This run uses the IHP SG13G2 PDK with a modified .lib file. The gates' delay, capacitance and power values were changed, so the results differ from those of the original IHP SG13G2. The other PDK files (.lef, .gds, wire RC) are unchanged.

### src/rtl/imem_loader_pkg.sv
// Shared types and constants for the instruction-memory boot loader.
package imem_loader_pkg;

  typedef enum logic [2:0] {
    S_LEN,
    S_DATA,
    S_CSUM,
    S_DONE,
    S_ERR
  } state_t;

  localparam logic [1:0] ERR_NONE = 2'd0;
  localparam logic [1:0] ERR_LEN  = 2'd1;
  localparam logic [1:0] ERR_CSUM = 2'd2;

  localparam int BYTES_PER_WORD = 4;

  // Byte-counter value at which the current byte completes a word.
  localparam logic [1:0] LAST_BYTE = 2'(BYTES_PER_WORD - 1);

endpackage

### src/rtl/word_assembler.sv
// Packs accepted bytes MSB-first into 32-bit words. The word and its strobe
// are presented in the same cycle as the completing byte, so the loader can
// register the write on that edge and show it one cycle after acceptance.
module word_assembler
  import imem_loader_pkg::*;
(
  input  logic        clk,
  input  logic        reset,
  input  logic        clear,
  input  logic [7:0]  data,
  input  logic        accept,
  output logic [31:0] word,
  output logic        word_valid
);

  logic [23:0] shift_q;
  logic [1:0]  cnt_q;

  // Shift in accepted bytes and count position within the word.
  // NOTE: sequential state uses non-blocking assignments so every register samples pre-edge values.
  always_ff @(posedge clk) begin
    if (reset || clear) begin
      shift_q <= '0;
      cnt_q   <= '0;
    end else if (accept) begin
      shift_q <= {shift_q[15:0], data};
      cnt_q   <= cnt_q + 2'd1;
    end
  end

  assign word       = {shift_q, data};
  assign word_valid = accept && (cnt_q == LAST_BYTE);

endmodule

### src/rtl/imem_boot_loader.sv
// Streams a length-prefixed, checksummed program image into instruction
// memory and holds the CPU in reset until the image verifies.
module imem_boot_loader
  import imem_loader_pkg::*;
#(
  parameter int MEM_DEPTH = 1024
) (
  input  logic        clk,
  input  logic        reset,
  input  logic [7:0]  in_data,
  input  logic        in_valid,
  output logic        in_ready,
  input  logic        reload,
  output logic        imem_we,
  output logic [31:0] imem_addr,
  output logic [31:0] imem_wdata,
  output logic        cpu_reset,
  output logic        done,
  output logic [1:0]  err_code,
  output logic [31:0] words_loaded
);

  state_t      state_q, state_d;
  logic [31:0] len_q;
  logic [31:0] csum_q;
  logic        accept;
  logic        reload_take;
  logic [31:0] word;
  logic        word_valid;

  assign accept      = in_valid && in_ready;
  assign reload_take = reload && (state_q == S_DONE || state_q == S_ERR);

  word_assembler u_asm (
    .clk        (clk),
    .reset      (reset),
    .clear      (reload_take),
    .data       (in_data),
    .accept     (accept),
    .word       (word),
    .word_valid (word_valid)
  );

  // Next-state decision on each completed word or a reload request.
  // NOTE: state_d gets a default before the case so no path leaves it unassigned (no latch).
  always_comb begin
    state_d = state_q;
    case (state_q)
      S_LEN: if (word_valid) begin
        if (word == 32'd0)                 state_d = S_CSUM;
        else if (word > 32'(MEM_DEPTH))    state_d = S_ERR;
        else                               state_d = S_DATA;
      end
      S_DATA: if (word_valid && (words_loaded + 32'd1 == len_q)) state_d = S_CSUM;
      S_CSUM: if (word_valid) state_d = (word == csum_q) ? S_DONE : S_ERR;
      S_DONE, S_ERR: if (reload) state_d = S_LEN;
      default: state_d = S_LEN;
    endcase
  end

  // State register.
  always_ff @(posedge clk) begin
    if (reset) state_q <= S_LEN;
    else       state_q <= state_d;
  end

  // Registered outputs, memory write port, counters and checksum.
  always_ff @(posedge clk) begin
    if (reset) begin
      in_ready     <= 1'b1;
      imem_we      <= 1'b0;
      imem_addr    <= '0;
      imem_wdata   <= '0;
      cpu_reset    <= 1'b1;
      done         <= 1'b0;
      err_code     <= ERR_NONE;
      words_loaded <= '0;
      csum_q       <= '0;
      len_q        <= '0;
    end else begin
      in_ready <= (state_d == S_LEN) || (state_d == S_DATA) || (state_d == S_CSUM);
      imem_we  <= 1'b0;
      case (state_q)
        S_LEN: if (word_valid) begin
          len_q <= word;
          if (word > 32'(MEM_DEPTH)) err_code <= ERR_LEN;
        end
        S_DATA: if (word_valid) begin
          imem_we      <= 1'b1;
          imem_addr    <= {words_loaded[29:0], 2'b00};
          imem_wdata   <= word;
          words_loaded <= words_loaded + 32'd1;
          csum_q       <= csum_q + word;
        end
        S_CSUM: if (word_valid) begin
          if (word == csum_q) begin
            done      <= 1'b1;
            cpu_reset <= 1'b0;
          end else begin
            err_code  <= ERR_CSUM;
          end
        end
        S_DONE, S_ERR: if (reload) begin
          cpu_reset    <= 1'b1;
          done         <= 1'b0;
          err_code     <= ERR_NONE;
          words_loaded <= '0;
          csum_q       <= '0;
          len_q        <= '0;
        end
        default: ;
      endcase
    end
  end

endmodule

### config.mk
export PLATFORM = ihp-sg13g2
export DESIGN_NAME = imem_boot_loader
export DESIGN_NICKNAME = d
export VERILOG_FILES = /design/src/rtl/imem_loader_pkg.sv /design/src/rtl/word_assembler.sv /design/src/rtl/imem_boot_loader.sv
export SDC_FILE = /design/constraint.sdc
export NUM_CORES = 1
export LEC_CHECK = 0
export BUFFER_PORTS_ARGS = -buffer_cell sg13g2_buf_2
export CAP_MARGIN = 20
export CORE_ASPECT_RATIO = 0.75
export CORE_MARGIN = 24
export CORE_UTILIZATION = 55
export CTS_BUF_LIST = sg13g2_buf_8
export DETAILED_ROUTE_END_ITERATION = 7
export LIB_FILES = /design/modified/sg13g2_stdcell_typ_1p20V_25C.lib
export PLACE_DENSITY = 0.76
export SLEW_MARGIN = 30
export SYNTH_ARGS = -nofsm -noshare
export SYNTH_HDL_FRONTEND = slang
export SYNTH_SLANG_ARGS = --single-unit
### constraint.sdc
create_clock -name clk -period 4.25 [get_ports clk]
set_clock_uncertainty 0.05 [all_clocks]
set_input_delay 0.2125 -clock clk [delete_from_list [all_inputs] [get_ports clk]]
set_output_delay 0.2125 -clock clk [all_outputs]
set_load 0.05 [all_outputs]
### ihp-sg13g2_excerpts/config.mk
# Some lines of ihp-sg13g2/config.mk
# The design's config.mk overrides what is set with ?=.
export DONT_USE_CELLS += \
sg13g2_lgcp_1 \
sg13g2_sighold \
sg13g2_slgcp_1 \
sg13g2_dfrbp_2
export MIN_ROUTING_LAYER    ?= Metal2
export MAX_ROUTING_LAYER    ?= Metal5
### ihp-sg13g2_excerpts/tech.lef
# Some lines of ihp-sg13g2/lef/sg13g2_tech.lef
LAYER Metal2
  TYPE ROUTING ;
  DIRECTION VERTICAL ;
  PITCH 0.48 ;
  WIDTH 0.20 ;
END Metal2
LAYER Metal3
  TYPE ROUTING ;
  DIRECTION HORIZONTAL ;
  PITCH 0.42 ;
  WIDTH 0.20 ;
END Metal3
LAYER Metal4
  TYPE ROUTING ;
  DIRECTION VERTICAL ;
  PITCH 0.48 ;
  WIDTH 0.20 ;
END Metal4
LAYER Metal5
  TYPE ROUTING ;
  DIRECTION HORIZONTAL ;
  PITCH 0.42 ;
  WIDTH 0.20 ;
END Metal5
# Some lines of ihp-sg13g2/lef/sg13g2_stdcell.lef
SITE CoreSite
  CLASS CORE ;
  SIZE 0.48 BY 3.78 ;
END CoreSite
### ihp-sg13g2_excerpts/setRC.tcl
# Some lines of ihp-sg13g2/setRC.tcl
# kohm/um and pF/um, for estimates until the routed wires are extracted.
set_layer_rc -layer Metal2 -resistance 2.53519E-03 -capacitance 1.69121E-04
set_layer_rc -layer Metal3 -resistance 1.54329E-03 -capacitance 1.82832E-04
set_layer_rc -layer Metal4 -resistance 6.31424E-04 -capacitance 1.66454E-04
set_layer_rc -layer Metal5 -resistance 6.84051E-04 -capacitance 8.57431E-05
set_wire_rc -signal -resistance 2.07259E-03 -capacitance 1.73072E-04
set_wire_rc -clock -resistance 2.48603E-03 -capacitance 1.44812E-04
### ihp-sg13g2_excerpts/modified/cells.lib
/* modified .lib (not the original values) */
/* Excerpt of the modified library that the flow read. It holds, for a selection of cell families,
   the type with the most instances after synthesis (run 1). It also covers part of the worst setup
   path after layout (run 1). Some of that path's arcs have their delay table, with only the index
   points near the path's slews and loads. Of an arc's conditions, only those that set its delay on
   the path are kept. Further tables are examples, with their first few index points only.
   Everything else is left out. */
/* /design/modified/sg13g2_stdcell_typ_1p20V_25C.lib (modified) */
library (sg13g2_stdcell_typ_1p20V_25C) {
  delay_model : table_lookup;
  capacitive_load_unit (1,pf);
  leakage_power_unit : "1pW";
  time_unit : "1ns";
  voltage_unit : "1V";
  nom_voltage : 1.2;
  power_lut_template (POWER_7x7ds1) {
    variable_1 : input_transition_time;
    variable_2 : total_output_net_capacitance;
  }
  lu_table_template (TIMING_DELAY_7x7ds1) {
    variable_1 : input_net_transition;
    variable_2 : total_output_net_capacitance;
  }
  power_lut_template (passive_POWER_7x1ds1) {
    variable_1 : input_transition_time;
  }
  cell (sg13g2_a21oi_1) {
    area : 9.072;
    cell_leakage_power : 78.9891;
    pin (Y) {
      direction : "output";
      function : "!((A1*A2)+B1)";
      timing () {
        related_pin : "A2";
        timing_sense : negative_unate;
        timing_type : combinational;
        cell_fall (TIMING_DELAY_7x7ds1) {
          index_1 ("0.0186, 0.0966");
          index_2 ("0.001, 0.0234");
          values ( \
            "0.0402283, 0.127184", \
            "0.0667232, 0.161536" \
          );
        }
      }
      internal_power () {
        related_pin : "B1";
        rise_power (POWER_7x7ds1) {
          index_1 ("0.0186, 0.0966, 0.174");
          index_2 ("0.001, 0.0234");
          values ( \
            "0.00116853, 0.00140168", \
            "0.00113756, 0.00127201", \
            "0.0012178, 0.00123212" \
          );
        }
      }
    }
    pin (A1) {
      direction : "input";
      capacitance : 0.00412907;
    }
    pin (A2) {
      direction : "input";
      capacitance : 0.0041778;
    }
    pin (B1) {
      direction : "input";
      capacitance : 0.00394326;
    }
  }
  cell (sg13g2_and2_1) {
    area : 9.072;
    cell_leakage_power : 155.499;
    pin (X) {
      direction : "output";
      function : "(A*B)";
    }
    pin (A) {
      direction : "input";
      capacitance : 0.00371214;
    }
    pin (B) {
      direction : "input";
      capacitance : 0.00370274;
    }
  }
  cell (sg13g2_and2_2) {
    area : 10.8864;
    pin (X) {
      direction : "output";
      function : "(A*B)";
      timing () {
        related_pin : "B";
        timing_sense : positive_unate;
        timing_type : combinational;
        cell_rise (TIMING_DELAY_7x7ds1) {
          index_1 ("0.0966, 0.174, 0.3294, 0.6408");
          index_2 ("0.001, 0.0468, 0.078");
          values ( \
            "0.135584, 0.224337, 0.274149", \
            "0.163407, 0.254143, 0.304012", \
            "0.205239, 0.300145, 0.349958", \
            "0.266127, 0.369572, 0.418995" \
          );
        }
      }
    }
    pin (A) {
      direction : "input";
      capacitance : 0.00370641;
    }
    pin (B) {
      direction : "input";
      capacitance : 0.0037277;
    }
  }
  cell (sg13g2_buf_1) {
    area : 7.2576;
    cell_leakage_power : 70.6029;
    pin (X) {
      direction : "output";
      function : "A";
      timing () {
        related_pin : "A";
        timing_sense : positive_unate;
        timing_type : combinational;
        cell_fall (TIMING_DELAY_7x7ds1) {
          index_1 ("0.174, 0.3294");
          index_2 ("0.0234, 0.039");
          values ( \
            "0.223946, 0.271975", \
            "0.266587, 0.314486" \
          );
        }
      }
    }
    pin (A) {
      direction : "input";
      capacitance : 0.002535;
    }
  }
  cell (sg13g2_dfrbpq_1) {
    area : 48.9888;
    cell_leakage_power : 566.673;
    pin (Q) {
      direction : "output";
      function : "IQ";
      timing () {
        related_pin : "CLK";
        timing_sense : non_unate;
        timing_type : rising_edge;
        cell_rise (TIMING_DELAY_7x7ds1) {
          index_1 ("0.0186, 0.0966, 0.174");
          index_2 ("0.0234, 0.039, 0.0648");
          values ( \
            "0.263652, 0.315198, 0.400723", \
            "0.309045, 0.360729, 0.445829", \
            "0.339448, 0.391118, 0.476205" \
          );
        }
      }
    }
    pin (CLK) {
      direction : "input";
      capacitance : 0.00268659;
      internal_power () {
        rise_power (passive_POWER_7x1ds1) {
          index_1 ("0.0186, 0.0966, 0.174");
          values ( \
            "0.00850604, 0.00820859, 0.00822891" \
          );
        }
      }
    }
    pin (D) {
      direction : "input";
      capacitance : 0.00137703;
    }
    pin (RESET_B) {
      direction : "input";
      capacitance : 0.00493406;
    }
    ff (IQ,IQN) {
      clear : "RESET_B'";
      clocked_on : "CLK";
      next_state : "D";
    }
  }
  cell (sg13g2_inv_1) {
    area : 5.4432;
    cell_leakage_power : 49.7725;
    pin (Y) {
      direction : "output";
      function : "!(A)";
      timing () {
        related_pin : "A";
        timing_sense : negative_unate;
        timing_type : combinational;
        cell_rise (TIMING_DELAY_7x7ds1) {
          index_1 ("0.0186, 0.0966");
          index_2 ("0.001, 0.0234");
          values ( \
            "0.0197421, 0.081501", \
            "0.0382401, 0.122284" \
          );
        }
      }
    }
    pin (A) {
      direction : "input";
      capacitance : 0.00384238;
    }
  }
  cell (sg13g2_mux2_1) {
    area : 18.144;
    cell_leakage_power : 285.753;
    pin (X) {
      direction : "output";
      function : "(!S*A0)+(S*A1)";
      timing () {
        related_pin : "A0";
        timing_sense : positive_unate;
        timing_type : combinational;
        cell_rise (TIMING_DELAY_7x7ds1) {
          index_1 ("0.0186, 0.0966, 0.174");
          index_2 ("0.001, 0.0234, 0.039");
          values ( \
            "0.0614324, 0.116346, 0.150862", \
            "0.0890472, 0.144219, 0.178811", \
            "0.107839, 0.163705, 0.198408" \
          );
        }
      }
    }
    pin (A0) {
      direction : "input";
      capacitance : 0.00280836;
    }
    pin (A1) {
      direction : "input";
      capacitance : 0.00291346;
    }
    pin (S) {
      direction : "input";
      capacitance : 0.00510081;
    }
  }
  cell (sg13g2_nand2_1) {
    area : 7.2576;
    cell_leakage_power : 43.8726;
    pin (Y) {
      direction : "output";
      function : "!(A*B)";
      internal_power () {
        related_pin : "B";
        rise_power (POWER_7x7ds1) {
          index_1 ("0.0186, 0.0966");
          index_2 ("0.001, 0.0234, 0.039");
          values ( \
            "0.0012468, 0.0013411, 0.00132532", \
            "0.00114929, 0.00125409, 0.00125741" \
          );
        }
      }
    }
    pin (A) {
      direction : "input";
      capacitance : 0.00401144;
    }
    pin (B) {
      direction : "input";
      capacitance : 0.00413959;
    }
  }
  cell (sg13g2_nand4_1) {
    area : 10.8864;
    pin (Y) {
      direction : "output";
      function : "!(A*B*C*D)";
      timing () {
        related_pin : "C";
        timing_sense : negative_unate;
        timing_type : combinational;
        cell_fall (TIMING_DELAY_7x7ds1) {
          index_1 ("0.3294, 0.6408, 1.263");
          index_2 ("0.0234, 0.039");
          values ( \
            "0.39599, 0.536312", \
            "0.483791, 0.636471", \
            "0.621214, 0.80177" \
          );
        }
      }
    }
    pin (A) {
      direction : "input";
      capacitance : 0.00399073;
    }
    pin (B) {
      direction : "input";
      capacitance : 0.00418437;
    }
    pin (C) {
      direction : "input";
      capacitance : 0.00421041;
    }
    pin (D) {
      direction : "input";
      capacitance : 0.00416908;
    }
  }
  cell (sg13g2_nor2_1) {
    area : 7.2576;
    cell_leakage_power : 83.7527;
    pin (Y) {
      direction : "output";
      function : "!(A+B)";
    }
    pin (A) {
      direction : "input";
      capacitance : 0.00395288;
    }
    pin (B) {
      direction : "input";
      capacitance : 0.00379478;
    }
  }
  cell (sg13g2_nor4_2) {
    area : 21.7728;
    pin (Y) {
      direction : "output";
      function : "!(A+B+C+D)";
      timing () {
        related_pin : "A";
        timing_sense : negative_unate;
        timing_type : combinational;
        cell_rise (TIMING_DELAY_7x7ds1) {
          index_1 ("0.0186, 0.0966, 0.174");
          index_2 ("0.001, 0.0468, 0.078");
          values ( \
            "0.149013, 0.517393, 0.764462", \
            "0.183124, 0.552241, 0.800197", \
            "0.205441, 0.578416, 0.826654" \
          );
        }
      }
    }
    pin (A) {
      direction : "input";
      capacitance : 0.00748654;
    }
    pin (B) {
      direction : "input";
      capacitance : 0.00743231;
    }
    pin (C) {
      direction : "input";
      capacitance : 0.00737368;
    }
    pin (D) {
      direction : "input";
      capacitance : 0.00719416;
    }
  }
  cell (sg13g2_o21ai_1) {
    area : 9.072;
    cell_leakage_power : 72.1848;
    pin (Y) {
      direction : "output";
      function : "!((A1+A2)*B1)";
      timing () {
        related_pin : "B1";
        timing_sense : negative_unate;
        timing_type : combinational;
        when : "(!A1 * A2)";
        cell_fall (TIMING_DELAY_7x7ds1) {
          index_1 ("0.0966, 0.174, 0.3294");
          index_2 ("0.001, 0.0234");
          values ( \
            "0.0431077, 0.13852", \
            "0.0523795, 0.166873", \
            "0.0642419, 0.210593" \
          );
        }
      }
    }
    pin (A1) {
      direction : "input";
      capacitance : 0.00401214;
    }
    pin (A2) {
      direction : "input";
      capacitance : 0.00397531;
    }
    pin (B1) {
      direction : "input";
      capacitance : 0.00381946;
    }
  }
  cell (sg13g2_or2_1) {
    area : 9.072;
    cell_leakage_power : 98.8097;
    pin (X) {
      direction : "output";
      function : "(A+B)";
      timing () {
        related_pin : "A";
        timing_sense : positive_unate;
        timing_type : combinational;
        cell_rise (TIMING_DELAY_7x7ds1) {
          index_1 ("0.0186, 0.0966, 0.174");
          index_2 ("0.001, 0.0234");
          values ( \
            "0.0484754, 0.105213", \
            "0.0804361, 0.137624", \
            "0.101047, 0.158983" \
          );
        }
      }
    }
    pin (A) {
      direction : "input";
      capacitance : 0.00239469;
    }
    pin (B) {
      direction : "input";
      capacitance : 0.00222821;
    }
  }
  cell (sg13g2_tiehi) {
    area : 7.2576;
    cell_leakage_power : 48.1949;
    pin (L_HI) {
      direction : "output";
      function : "1";
    }
  }
  cell (sg13g2_xnor2_1) {
    area : 14.5152;
    cell_leakage_power : 116.86;
    pin (Y) {
      direction : "output";
      function : "!(A^B)";
      timing () {
        related_pin : "A";
        timing_sense : non_unate;
        timing_type : combinational;
        cell_rise (TIMING_DELAY_7x7ds1) {
          index_1 ("0.0186, 0.0966");
          index_2 ("0.001, 0.0234");
          values ( \
            "0.041341, 0.141675", \
            "0.0622727, 0.166123" \
          );
        }
      }
    }
    pin (A) {
      direction : "input";
      capacitance : 0.00702724;
    }
    pin (B) {
      direction : "input";
      capacitance : 0.00636039;
    }
  }
}
# results with the modified .lib
Cells and area after synthesis (run 1), for the excerpt's cell types
{ "synth_cell_usage": {"columns": ["cell", "count", "area_um2"], "rows": [
  ["nand2_1", 272, 1974.1],
  ["a21oi_1", 211, 1914.2],
  ["dfrbpq_1", 193, 9454.8],
  ["buf_1", 153, 1110.4],
  ["nor2_1", 108, 783.8],
  ["o21ai_1", 73, 662.3],
  ["inv_1", 41, 223.2],
  ["xnor2_1", 40, 580.6],
  ["nand4_1", 28, 304.8],
  ["and2_1", 27, 244.9],
  ["or2_1", 15, 136.1],
  ["nor4_2", 5, 108.9],
  ["mux2_1", 5, 90.7],
  ["and2_2", 1, 10.9],
  ["tiehi", 1, 7.3],
  ["other types (20)", 341, 3856.1],
  ["all cells", 1514, 21463.1]
]} }

Worst setup path after layout (run 1), arc by arc
Loads are pin plus wire capacitance. Wire resistance can move a delay away from a plain table lookup.
{ "layout_path_start": {"path_type": "register to register", "launch_clk_at_ns": 0.4567} }
{ "layout_path_arcs": {"columns": ["cell", "arc", "edge_in_out", "wire_delay_in_ns", "input_slew_ns", "fanout", "output_load_pF", "arc_delay_ns", "t_out_ns"], "rows": [
  ["dfrbpq_1", "CLK to Q", "rise to rise", 0.0000, 0.0390, 7, 0.0412, 0.3342, 0.7909],
  ["nand4_1", "D to Y", "rise to fall", 0.0005, 0.2047, 2, 0.0134, 0.2605, 1.0519],
  ["buf_1", "A to X", "fall to fall", 0.0002, 0.2168, 6, 0.0350, 0.2710, 1.3230],
  ["nor4_2", "A to Y", "fall to rise", 0.0004, 0.1576, 7, 0.0436, 0.5468, 1.8703],
  ["nand4_1", "C to Y", "rise to fall", 0.0007, 0.5544, 3, 0.0243, 0.4676, 2.3386],
  ["nor3_2", "B to Y", "fall to rise", 0.0002, 0.3650, 3, 0.0188, 0.3021, 2.6409],
  ["and4_1", "C to X", "rise to rise", 0.0002, 0.2444, 7, 0.0415, 0.3835, 3.0246],
  ["and2_2", "B to X", "rise to rise", 0.0012, 0.2076, 4, 0.0188, 0.2080, 3.2337],
  ["and2_1", "B to X", "rise to rise", 0.0001, 0.0690, 4, 0.0220, 0.1760, 3.4098],
  ["o21ai_1", "B1 to Y", "rise to fall", 0.0002, 0.1153, 1, 0.0053, 0.0644, 3.4745],
  ["a21o_1", "A2 to X", "fall to fall", 0.0000, 0.0481, 1, 0.0091, 0.1248, 3.5993],
  ["nor4_2", "A to Y", "fall to rise", 0.0001, 0.0408, 2, 0.0142, 0.2644, 3.8638],
  ["nand2b_1", "A_N to Y", "rise to rise", 0.0003, 0.2426, 1, 0.0054, 0.1460, 4.0102],
  ["a21oi_1", "A2 to Y", "rise to fall", 0.0000, 0.0653, 1, 0.0029, 0.0638, 4.0740]
]} }
{ "layout_path_end": {"arrival_time_ns": 4.0740, "required_ns": 4.5160, "slack_ns": 0.4419} }

# results with the modified .lib
==> key figures, run 1 <==
Outcome
  – Status: finished, violations left
  – Violated checks: max-fanout violations

STA
  – Period utilization: 89.60%
  – Worst rel slew slack: 74.95%
  – Max-fanout violation count: 1
  – # setup viols final: 0
  – Final hold vios: 0
  – Final TNS setup: 0 ns
  – Worst slew pin tran: 0.6282 ns
  – Final WS setup: 0.4419 ns
  – Max Fclk: 0.2626 GHz
  – Max-slew violation count: 0
  – Final worst path period need: 3.808 ns
  – RSZ-0062 raised after global routing: false

Clock tree
  – CTS tree: built
  – Clk root buf: buf_8
  – CTS clock-pin slew for the worst setup and hold paths: 0.04 ns
  – Clk buf depth: 3
  – Cts repair resizes: 0
  – Later-pin clock latency in the skew report: 0.46 ns
  – Total CTS buffers: 49
  – Setup repair bufs after CTS: 0
  – Clock H-tree levels: 5
  – # hold bufs at CTS: 3
  – Sink count of the clock tree: 193

Logic synthesis
  – Ys flop type: dfrbpq_1
  – Synth cell types: 35
  – Yosys warns: 1
  – Mean Syn Cell Area: 14.18 um2
  – Cell taking the most area after synthesis: dfrbpq_1
  – Top-area cell type share of the netlist area: 44.05%
  – Synth area leaders: dfrbpq_1 (44%), nand2_1 (9.2%), a21oi_1 (8.9%)
  – Syn Std Cell Area: 0.02146 mm2
  – Yosys reg bits: 193
  – Sequential-to-total area share from yosys stat: 44.05%
  – Cells after Synth: 1514

Route
  – Routed wire length: 45380 um
  – Routed vias: 11070
  – DR WL Metal4: 1618 um
  – Top layer in use: Metal5
  – Initial DRC count: 617
  – DRC violations left: 0
  – Drt first pass iters: 5
  – Metal2 wire length: 22630 um
  – Via density: 6.013
  – DR WL/cell: 24.65 um
  – Metal3 Routed Length: 21000 um
  – Routed Antenna Nets: 0

Floorplanning
  – Die area: 0.06049 mm2
  – Die width: 276.1 um
  – Core Region: 0.03792 mm2
  – Tapcell count: 0
  – Ports: 114
  – Initial core utilization: 56.60%
  – Die Y: 219.1 um
  – Row count: 44

Power
  – Flop pwr share: 61.5%
  – P per Cell Area: 125.5 mW/mm2
  – Clock Power Share: 34.4%
  – Maximum VDD drop: 2664 uV
  – Internal: 2.440 mW
  – Sw Pwr: 664.0 uW
  – Leakage dissipation: 771.1 nW
  – Switching Fraction: 21.38%
  – Comb power frac: 4.1%

GRT
  – Gr usage total: 9.703%
  – Antenna violations before repair: 0
  – Largest net degree at the start of global routing: 17
  – First-pass GRT wire length: 71120 um
  – Total grt overflow: 0
  – Vias in the first global route: 10928

Critical path
  – CP arrival: 4.07 ns
  – Crit path launch type: flop
  – CP Cell Sequence: nand4_1 > buf_1 > nor4_2 > nand4_1 > nor3_2 > and4_1 > and2_2 > and2_1 > o21ai_1 > a21o_1 > nor4_2 > nand2b_1 > a21oi_1
  – CP endpoint kind: flop
  – Worst endpoint required time: 4.52 ns
  – Max incr delay on CP: 0.55 ns
  – CP max stage cell: nor4_2
  – Worst-path fanout max: 7
  – Crit Path Category: reg -> reg

Final layout
  – Fillcell total: 1963
  – Commonest non-fill, non-tap cells in the layout: nand2_1 (272), a21oi_1 (211), dfrbpq_1 (193), tiehi (193), buf_1 (134)
  – Most common cell after layout, fill and taps aside: nand2_1
  – Fraction of layout cells with a size suffix above 1: 9.125%
  – Area Overhead vs Synth: 15.27%
  – Nets: 1854
  – Diode count: 0

Hold path
  – HP Class: in -> reg

Run
  – Max Cap Viol: 0

Placement
  – Pre-CTS WS: 0.4729 ns
  – Routability Congestion: 0.5346
  – Hpwl dp: 35500 um
  – I/O Buffers: 111
[worst max-delay path, delay by kind of cell (launching register included)]
family          cells  cell delay (ns)
compound gates      3             0.24
buf+inv             1             0.27
flops               1             0.33
simple gates        9             2.76
[routing by layer]
layer / GRT usage, % / vias up
Metal1: - / 5743
Metal2: 22.95 / 5054
Metal3: 16.30 / 261
Metal4: 0.2490 / 12
Metal5: 0 / -
[cell families (layout without fill, tap and decap cells)]
| logic type | after synthesis | after routing | synth area share, % |
|---|---|---|---|
| XOR/XNOR | 75 | 75 | 5.072 |
| other | 2 | 195 | 0.06763 |
| AND/OR/NAND/NOR | 663 | 663 | 26.27 |
| flip-flops | 193 | 193 | 44.05 |
| AO/OA/AOI/OAI | 371 | 371 | 16.96 |
| buffers and inverters | 205 | 339 | 7.160 |
| multiplexers | 5 | 5 | 0.4227 |
[state kept, by name, summed over array words and instances, names as in the netlist]
| signal | cells |
|---|---|
| imem_wdata | 32 |
| in_ready | 1 |
| imem_we | 1 |
| words_loaded | 32 |
| cpu_reset | 1 |
| done | 1 |
| state_q | 3 |
| len_q | 32 |
| u_asm.cnt_q | 2 |
| imem_addr | 30 |
| csum_q | 32 |
| err_code | 2 |
| u_asm.shift_q | 24 |
[cell usage after synthesis (2+ instances only)]
cell type	count
a21o_1	41
a21oi_1	211
a221oi_1	12
a22oi_1	34
and2_1	27
and3_1	6
and4_1	8
buf_1	153
buf_2	2
buf_4	3
buf_8	6
dfrbpq_1	193
inv_1	41
mux2_1	5
nand2_1	272
nand2b_1	24
nand3_1	71
nand3b_1	9
nand4_1	28
nor2_1	108
nor2b_1	14
nor3_1	44
nor4_1	16
nor4_2	5
o21ai_1	73
or2_1	15
or3_1	7
or4_1	6
xnor2_1	40
xor2_1	35
[cell type report]
cell class              instances  area [um2]  share of cell area [%]
inverters                      41       223.2                  0.9020
repair buffers                248        2029                   8.199
clock buffers                  49        1156                   4.671
multi-input cells            1114       10460                   42.27
clock inverters                 1       5.443                 0.02200
flip-flops and latches        193        9455                   38.21
tie cells                     195        1415                   5.720
[stage by stage]
stage               power, mW  area (um2)  std cells  utilization (%)  hold slack [ns]
floorplan               2.019       22870       1707                -           0.2914
global placement        2.052       23530       1788            62.05           0.2879
detailed placement      2.054       23530       1788            62.05           0.2918
CTS                     3.113       24740       1841            65.24         0.006149
global route            3.212       24740       1841            65.24         0.006099
finish                  3.105       24740       1841            65.24          0.03647
[final timing paths]
kind	startpoint	to	slack, ns	cells after the start
min	in_data[6]	imem_wdata[6]$_SDFFE_PP0P_	0.04	3
max reg2reg	words_loaded[3]$_SDFFE_PP0P_	state_q[0]$_SDFF_PP0_	0.44	13
max	words_loaded[3]$_SDFFE_PP0P_	state_q[0]$_SDFF_PP0_	0.44	13
min reg2reg	imem_addr[11]$_SDFFE_PP0P_	imem_addr[11]$_SDFFE_PP0P_	0.30	2
[power by group through the flow]
stage	clock [mW]	combinational, mW	sequential [mW]
2_1_floorplan	0	0.0952	1.92
3_3_place_gp	0	0.119	1.93
3_5_place_dp	0	0.121	1.93
4_1_cts	1.08	0.123	1.91
5_1_grt	1.16	0.142	1.91
6_report	1.07	0.128	1.91
(Power assumes the default switching activity.)
==> run 2, diff against run 1 <==
GPL_TIMING_DRIVEN = 0   (was unset)
SYNTH_HIERARCHICAL = 1   (was unset)
# results with the modified .lib
==> run 2 against run 1 <==
Compared with the run above:
- the run still ends with max-fanout violations unresolved
- die area is 2.9% higher
- critical endpoint is now state_q[1]$_SDFF_PP0_
- synthesized cell count is 4.0% higher
- worst setup slack worse by 0.12 ns
- via count is 12% higher
- clock-buffer cell count stayed put
- synthesized area is 3.7% higher
- power is 1.4% higher
==> key figures, run 2 <==
Final layout
  – FF+latch area: 0.009455 mm2
  – Commonest non-fill, non-tap cells in the layout: buf_1 (244), nand2_1 (243), a21oi_1 (202)
  – Nets: 2038
  – Fraction of layout cells with a size suffix above 1: 9.630%
  – Area Overhead vs Synth: 19.53%
  – Area occupied by multi-input gates: 0.01089 mm2
  – Most common cell after layout, fill and taps aside: buf_1
  – Diode count: 0
  – Fillcell total: 2019

Clock tree
  – Later-pin clock latency in the skew report: 0.47 ns
  – Clock H-tree levels: 5
  – CTS clock-pin slew for the worst setup and hold paths: 0.04 ns
  – Sink count of the clock tree: 193
  – Setup repair bufs after CTS: 0
  – CTS tree: built
  – Clk root buf: buf_8
  – Clk buf depth: 3
  – Total CTS buffers: 49

Floorplanning
  – Core Region: 0.03944 mm2
  – Die area: 0.06227 mm2
  – Ports: 114
  – Die width: 280.3 um
  – Initial core utilization: 56.42%
  – Tapcell count: 0
  – Row count: 45
  – Die Y: 222.2 um

Hold path
  – HP Class: in -> reg

Route
  – DRC violations left: 0
  – DR WL/cell: 28.47 um
  – Drt first pass iters: 5
  – Routed vias: 12362
  – Initial DRC count: 851
  – Via density: 6.105
  – Metal2 wire length: 25170 um
  – Metal3 Routed Length: 27520 um
  – Routed Antenna Nets: 0
  – DR WL Metal4: 4481 um
  – Routed wire length: 57650 um

Critical path
  – Crit Path Category: reg -> reg
  – CP Cell Sequence: buf_8 > nand3_1 > buf_4 > buf_1 > nor4_2 > nand4_1 > buf_4 > nor4_2 > and2_1 > buf_8 > and4_1 > buf_8 > xnor2_1 > o21ai_1 > a22oi_1 > nor4_2 > a21oi_1 > nor2_2
  – CP max stage cell: nor4_2
  – Crit path launch type: flop
  – Crit path buf inv count: 6
  – Max incr delay on CP: 0.55 ns
  – CP arrival: 4.19 ns
  – Worst endpoint required time: 4.51 ns
  – Cell family with most CP delay: simple AND/OR/NAND/NOR gates
  – Worst-path fanout max: 8
  – CP endpoint kind: flop

Logic synthesis
  – Largest family of logic cells by synthesized area: simple AND/OR/NAND/NOR gates
  – Yosys reg bits: 193
  – Mean Syn Cell Area: 14.14 um2
  – Syn Std Cell Area: 0.02225 mm2
  – Cell taking the most area after synthesis: dfrbpq_1
  – Ys flop type: dfrbpq_1
  – Post-synth top cells: nand2_1 (243), a21oi_1 (202), dfrbpq_1 (193), buf_1 (154), nor2_1 (139)
  – Cells after Synth: 1574
  – XOR/XNOR share of the synthesized area: 5.546%
  – Yosys warns: 4
  – Compound-Gate Fraction of Synth Area: 16.05%
  – Synth cell types: 38
  – Simple-Gate Fraction of Synth Area: 26.77%
  – Most frequent cell after synthesis: nand2_1
  – Sequential-to-total area share from yosys stat: 42.50%
  – Synth area leaders: dfrbpq_1 (42%), a21oi_1 (8.2%), nand2_1 (7.9%)
  – Top-area cell type share of the netlist area: 42.50%
  – Post-synthesis mux area share: 0.5709%

STA
  – Max-slew violation count: 0
  – RSZ-0062 raised after global routing: false
  – Final hold vios: 0
  – Max Fclk: 0.2546 GHz
  – Final worst path period need: 3.928 ns
  – Worst rel slew slack: 73.53%
  – Final WS setup: 0.3220 ns
  – Worst slew pin tran: 0.6636 ns
  – # setup viols final: 0
  – Hold_ws: 0.07808 ns
  – Max-fanout violation count: 1
  – Final TNS setup: 0 ns
  – Period utilization: 92.42%

Placement
  – Hpwl dp: 46790 um
  – Pre-CTS WS: 0.08833 ns
  – I/O Buffers: 110
  – Routability Congestion: 0.5262

GRT
  – Vias in the first global route: 12020
  – Antenna violations before repair: 0
  – Gr usage total: 12.05%
  – Total grt overflow: 0
  – First-pass GRT wire length: 86020 um
  – Largest net degree at the start of global routing: 17

Outcome
  – Violated checks: max-fanout violations
  – Status: finished, violations left

Run
  – Max Cap Viol: 0

Power
  – Leakage dissipation: 764.3 nW
  – Maximum VDD drop: 3087 uV
  – P per Cell Area: 118.4 mW/mm2
[run 2: cell count changes after synthesis, moves of 11 or more]
| cell | before | now |
|---|---|---|
| nand2_1 | 272 | 243 |
| xnor2_1 | 40 | 51 |
| nor2_1 | 108 | 139 |
| nand3_1 | 71 | 59 |
| o21ai_1 | 73 | 84 |
| nand2b_1 | 24 | 36 |
[run 2: worst paths after layout]
check / end / start / depth (start not counted) / slack, ns
max: state_q[1]$_SDFF_PP0_ / words_loaded[0]$_SDFFE_PP0P_ / 18 / 0.32
min: u_asm/shift_q[23]$_SDFFE_PP0P_ / reset / 4 / 0.08
max reg2reg: state_q[1]$_SDFF_PP0_ / words_loaded[0]$_SDFFE_PP0P_ / 18 / 0.32
min reg2reg: imem_addr[2]$_SDFFE_PP0P_ / imem_addr[2]$_SDFFE_PP0P_ / 2 / 0.30
[run 2: worst register-to-register path, delay by kind of cell, from the launching register on]
| family | cells | stage delay, ns |
|---|---|---|
| AND/OR/NAND/NOR | 8 | 2.10 |
| buffers and inverters | 6 | 1.00 |
| AO/OA/AOI/OAI | 3 | 0.32 |
| flip-flops | 1 | 0.26 |
| XOR/XNOR | 1 | 0.05 |
[run 2: timing repair]
item                                    in CTS  in global routing
endpoints found under the setup margin       0                 10
hold endpoints to repair                     8                  0
hold buffers                                 8                  0
gates resized for setup                      0                  1
[run 2: area by class of cell]
class / count / area share [%]
Clock buffer: 49 / 4.346
Clock inverter: 1 / 0.02047
Timing Repair Buffer: 209 / 6.734
Sequential cell: 193 / 35.55
Buffer: 178 / 6.229
Inverter: 42 / 0.8596
Multi-Input combinational cell: 1158 / 40.94
Tie cell: 195 / 5.321
[run 2: cells by family (layout without fill, tap and decap cells)]
family,count (synthesis),in the layout
compound gates,368,368
xor+xnor,85,85
flops,193,193
buf+inv,220,479
mux,7,7
simple gates,698,698
other cells,3,195
[run 2: per-stage QoR]
stage | cell area [um2] | power (mW) | util [%] | std cells
finish | 26600 | 3.148 | 67.44 | 2025
global route | 26600 | 3.230 | 67.44 | 2025
CTS | 26590 | 3.137 | 67.44 | 2025
detailed placement | 25300 | 2.093 | 64.16 | 1967
global placement | 24640 | 2.081 | 62.48 | 1876
floorplan | 23640 | 2.037 | - | 1766
[run 2: routing by layer]
metal	vias to the layer above	part of all wire [%]	GRT usage (%)
Metal2	5541	44	26.87
Metal4	40	7.8	0.9508
Metal5	-	0.83	0.1391
Metal1	6159	-	-
Metal3	622	48	20.89
[run 2: power breakdown]
part / internal, mW / switching [mW]
logic: 0.0393 / 0.137
registers: 1.90 / 0.00927
clock network: 0.524 / 0.543
total: 2.46 / 0.689
==> run 3, diff against run 2 <==
PLACE_DENSITY = 0.8   (was 0.76)
clock period = 4.1 ns   (was 4.25 ns; I/O delays follow)
# results with the modified .lib
==> run 3 against run 2 <==
Compared with the run above:
- the run still ends with max-fanout violations unresolved
- clock power increased by 4%
- clock-buffer cell count unchanged
- sequential share of layout area decreased by 0.056 points
- sequential power increased by 4%
- fmax increased by 0.42%
- first-iteration DRC count increased by 7.3%
- die area unchanged
- non-clock buffer count increased by 4
- combinational power increased by 6%
- final cell count increased by 0.20%
- critical endpoint is now csum_q[30]$_SDFFE_PP0P_
==> key figures, run 3 (same netlist as run 2, synthesis figures left out) <==
GRT
  – Antenna violations before repair: 0
  – First-pass GRT wire length: 87330 um
  – Gr usage total: 12.28%
  – Total grt overflow: 0
  – Vias in the first global route: 11938
  – Largest net degree at the start of global routing: 17

Floorplanning
  – Die width: 280.3 um
  – Tapcell count: 0
  – Die area: 0.06227 mm2
  – Initial core utilization: 56.42%
  – Ports: 114
  – Die Y: 222.2 um
  – Row count: 45
  – Core Region: 0.03944 mm2

Critical path
  – Crit path launch type: flop
  – Worst-path fanout max: 8
  – Worst endpoint required time: 4.35 ns
  – CP endpoint kind: flop
  – Crit Path Category: reg -> reg
  – CP arrival: 4.17 ns

Power
  – Clock Power Share: 34.0%
  – Tot Pwr: 3.272 mW
  – Switching Fraction: 22.10%
  – Leakage dissipation: 765.8 nW
  – Sw Pwr: 723.0 uW
  – Internal: 2.548 mW
  – Flop pwr share: 60.3%
  – Comb power frac: 5.7%
  – Maximum VDD drop: 2387 uV
  – P per Cell Area: 122.8 mW/mm2

Placement
  – I/O Buffers: 110
  – Number of instances in the placed design: 1967
  – Pre-CTS WS: -0.1001 ns
  – Routability Congestion: 0.5516
  – Hpwl dp: 47530 um

Route
  – DR WL/cell: 29.12 um
  – Initial DRC count: 913
  – Routed vias: 12630
  – Via density: 6.225
  – Routed wire length: 59090 um
  – DRC violations left: 0
  – Drt first pass iters: 4
  – Routed Antenna Nets: 0

Hold path
  – HP Class: in -> reg

Run
  – Max Cap Viol: 0

Final layout
  – Commonest non-fill, non-tap cells in the layout: buf_1 (244), nand2_1 (243), a21oi_1 (202)
  – Nets: 2042
  – Area Overhead vs Synth: 19.72%
  – Post-layout util: 67.55%
  – Fillcell total: 2009
  – Fraction of layout cells with a size suffix above 1: 9.808%
  – Post-Layout Cell Count: 2029
  – Diode count: 0
  – Most common cell after layout, fill and taps aside: buf_1

Clock tree
  – Clk buf depth: 3
  – CTS tree: built
  – Sink count of the clock tree: 193
  – Total CTS buffers: 49
  – CTS clock-pin slew for the worst setup and hold paths: 0.04 ns
  – Later-pin clock latency in the skew report: 0.47 ns
  – Clock H-tree levels: 5
  – Clk root buf: buf_8

STA
  – Max Fclk: 0.2557 GHz
  – # setup viols final: 0
  – Final WS setup: 0.1886 ns
  – Final hold vios: 0
  – RSZ-0062 raised after global routing: false
  – Final worst path period need: 3.911 ns
  – Max-slew violation count: 0
  – Max-fanout violation count: 1
  – Worst rel slew slack: 74.44%
  – Period utilization: 95.40%
  – Worst slew pin tran: 0.6409 ns
  – Final TNS setup: 0 ns

Outcome
  – Status: finished, violations left
  – Violated checks: max-fanout violations
run 3: power by group through the flow:
stage / sequential [mW] / clock, mW / combinational, mW
6_report: 1.97 / 1.11 / 0.187
5_1_grt: 1.97 / 1.18 / 0.203
4_1_cts: 1.97 / 1.11 / 0.179
3_5_place_dp: 2.00 / 0 / 0.175
3_3_place_gp: 2.00 / 0 / 0.160
2_1_floorplan: 2.00 / 0 / 0.116
run 3: final cells by class:
type / count / area, um2 / share of cell area, %
Multi-Input combinational cell: 1158 / 10890 / 40.88
Sequential cell: 193 / 9455 / 35.49
Timing Repair Buffer: 214 / 1840 / 6.907
Buffer: 177 / 1649 / 6.192
Tie cell: 195 / 1415 / 5.313
Clock buffer: 49 / 1156 / 4.339
Inverter: 42 / 228.6 / 0.8583
Clock inverter: 1 / 5.443 / 0.02043
run 3: timing repair:
item,CTS,global route
setup buffers,0,5
endpoints found under the setup margin,6,21
hold buffers,8,0
resized for setup,2,4
pin swaps,1,3
endpoints found under the hold margin,8,0
run 3: per-layer routing:
metal | GRT usage [%] | routed length (um) | vias up | part of all wire, %
Metal5 | 0.2170 | 660 | - | 1.1
Metal2 | 27.72 | 26560 | 5703 | 45
Metal3 | 21.27 | 27680 | 709 | 47
Metal1 | - | - | 6167 | -
Metal4 | 0.5872 | 4185 | 51 | 7.1
run 3: worst paths after layout:
check	startpoint	endpoint	slack [ns]	cells after the start
setup / recovery	state_q[0]$_SDFF_PP0_	csum_q[30]$_SDFFE_PP0P_	0.19	15
hold / removal	reset	u_asm/shift_q[14]$_SDFFE_PP0P_	0.06	4
setup reg to reg	state_q[0]$_SDFF_PP0_	csum_q[30]$_SDFFE_PP0P_	0.19	15
hold reg to reg	imem_addr[7]$_SDFFE_PP0P_	imem_addr[7]$_SDFFE_PP0P_	0.30	2
run 3: through the flow:
stage	hold slack [ns]	area, um2
2_1_floorplan	0.2716	23640
3_3_place_gp	0.2825	24640
3_5_place_dp	0.2904	25300
4_1_cts	0.04247	26600
5_1_grt	0.03713	26640
6_report	0.06326	26640
run 3: critical path, cell delays in order (launching register included):
cell and delay, ns:
dfrbpq_1 0.21, buf_1 0.11, buf_1 0.26, nor2_1 0.16, nand2_1 0.10, inv_1 0.06, a21oi_1 0.07, buf_1 0.36
nor2b_1 0.44, nor2_1 0.25, buf_1 0.29, buf_1 0.46, buf_1 0.28, buf_1 0.40, nand2_1 0.15, a21oi_1 0.11
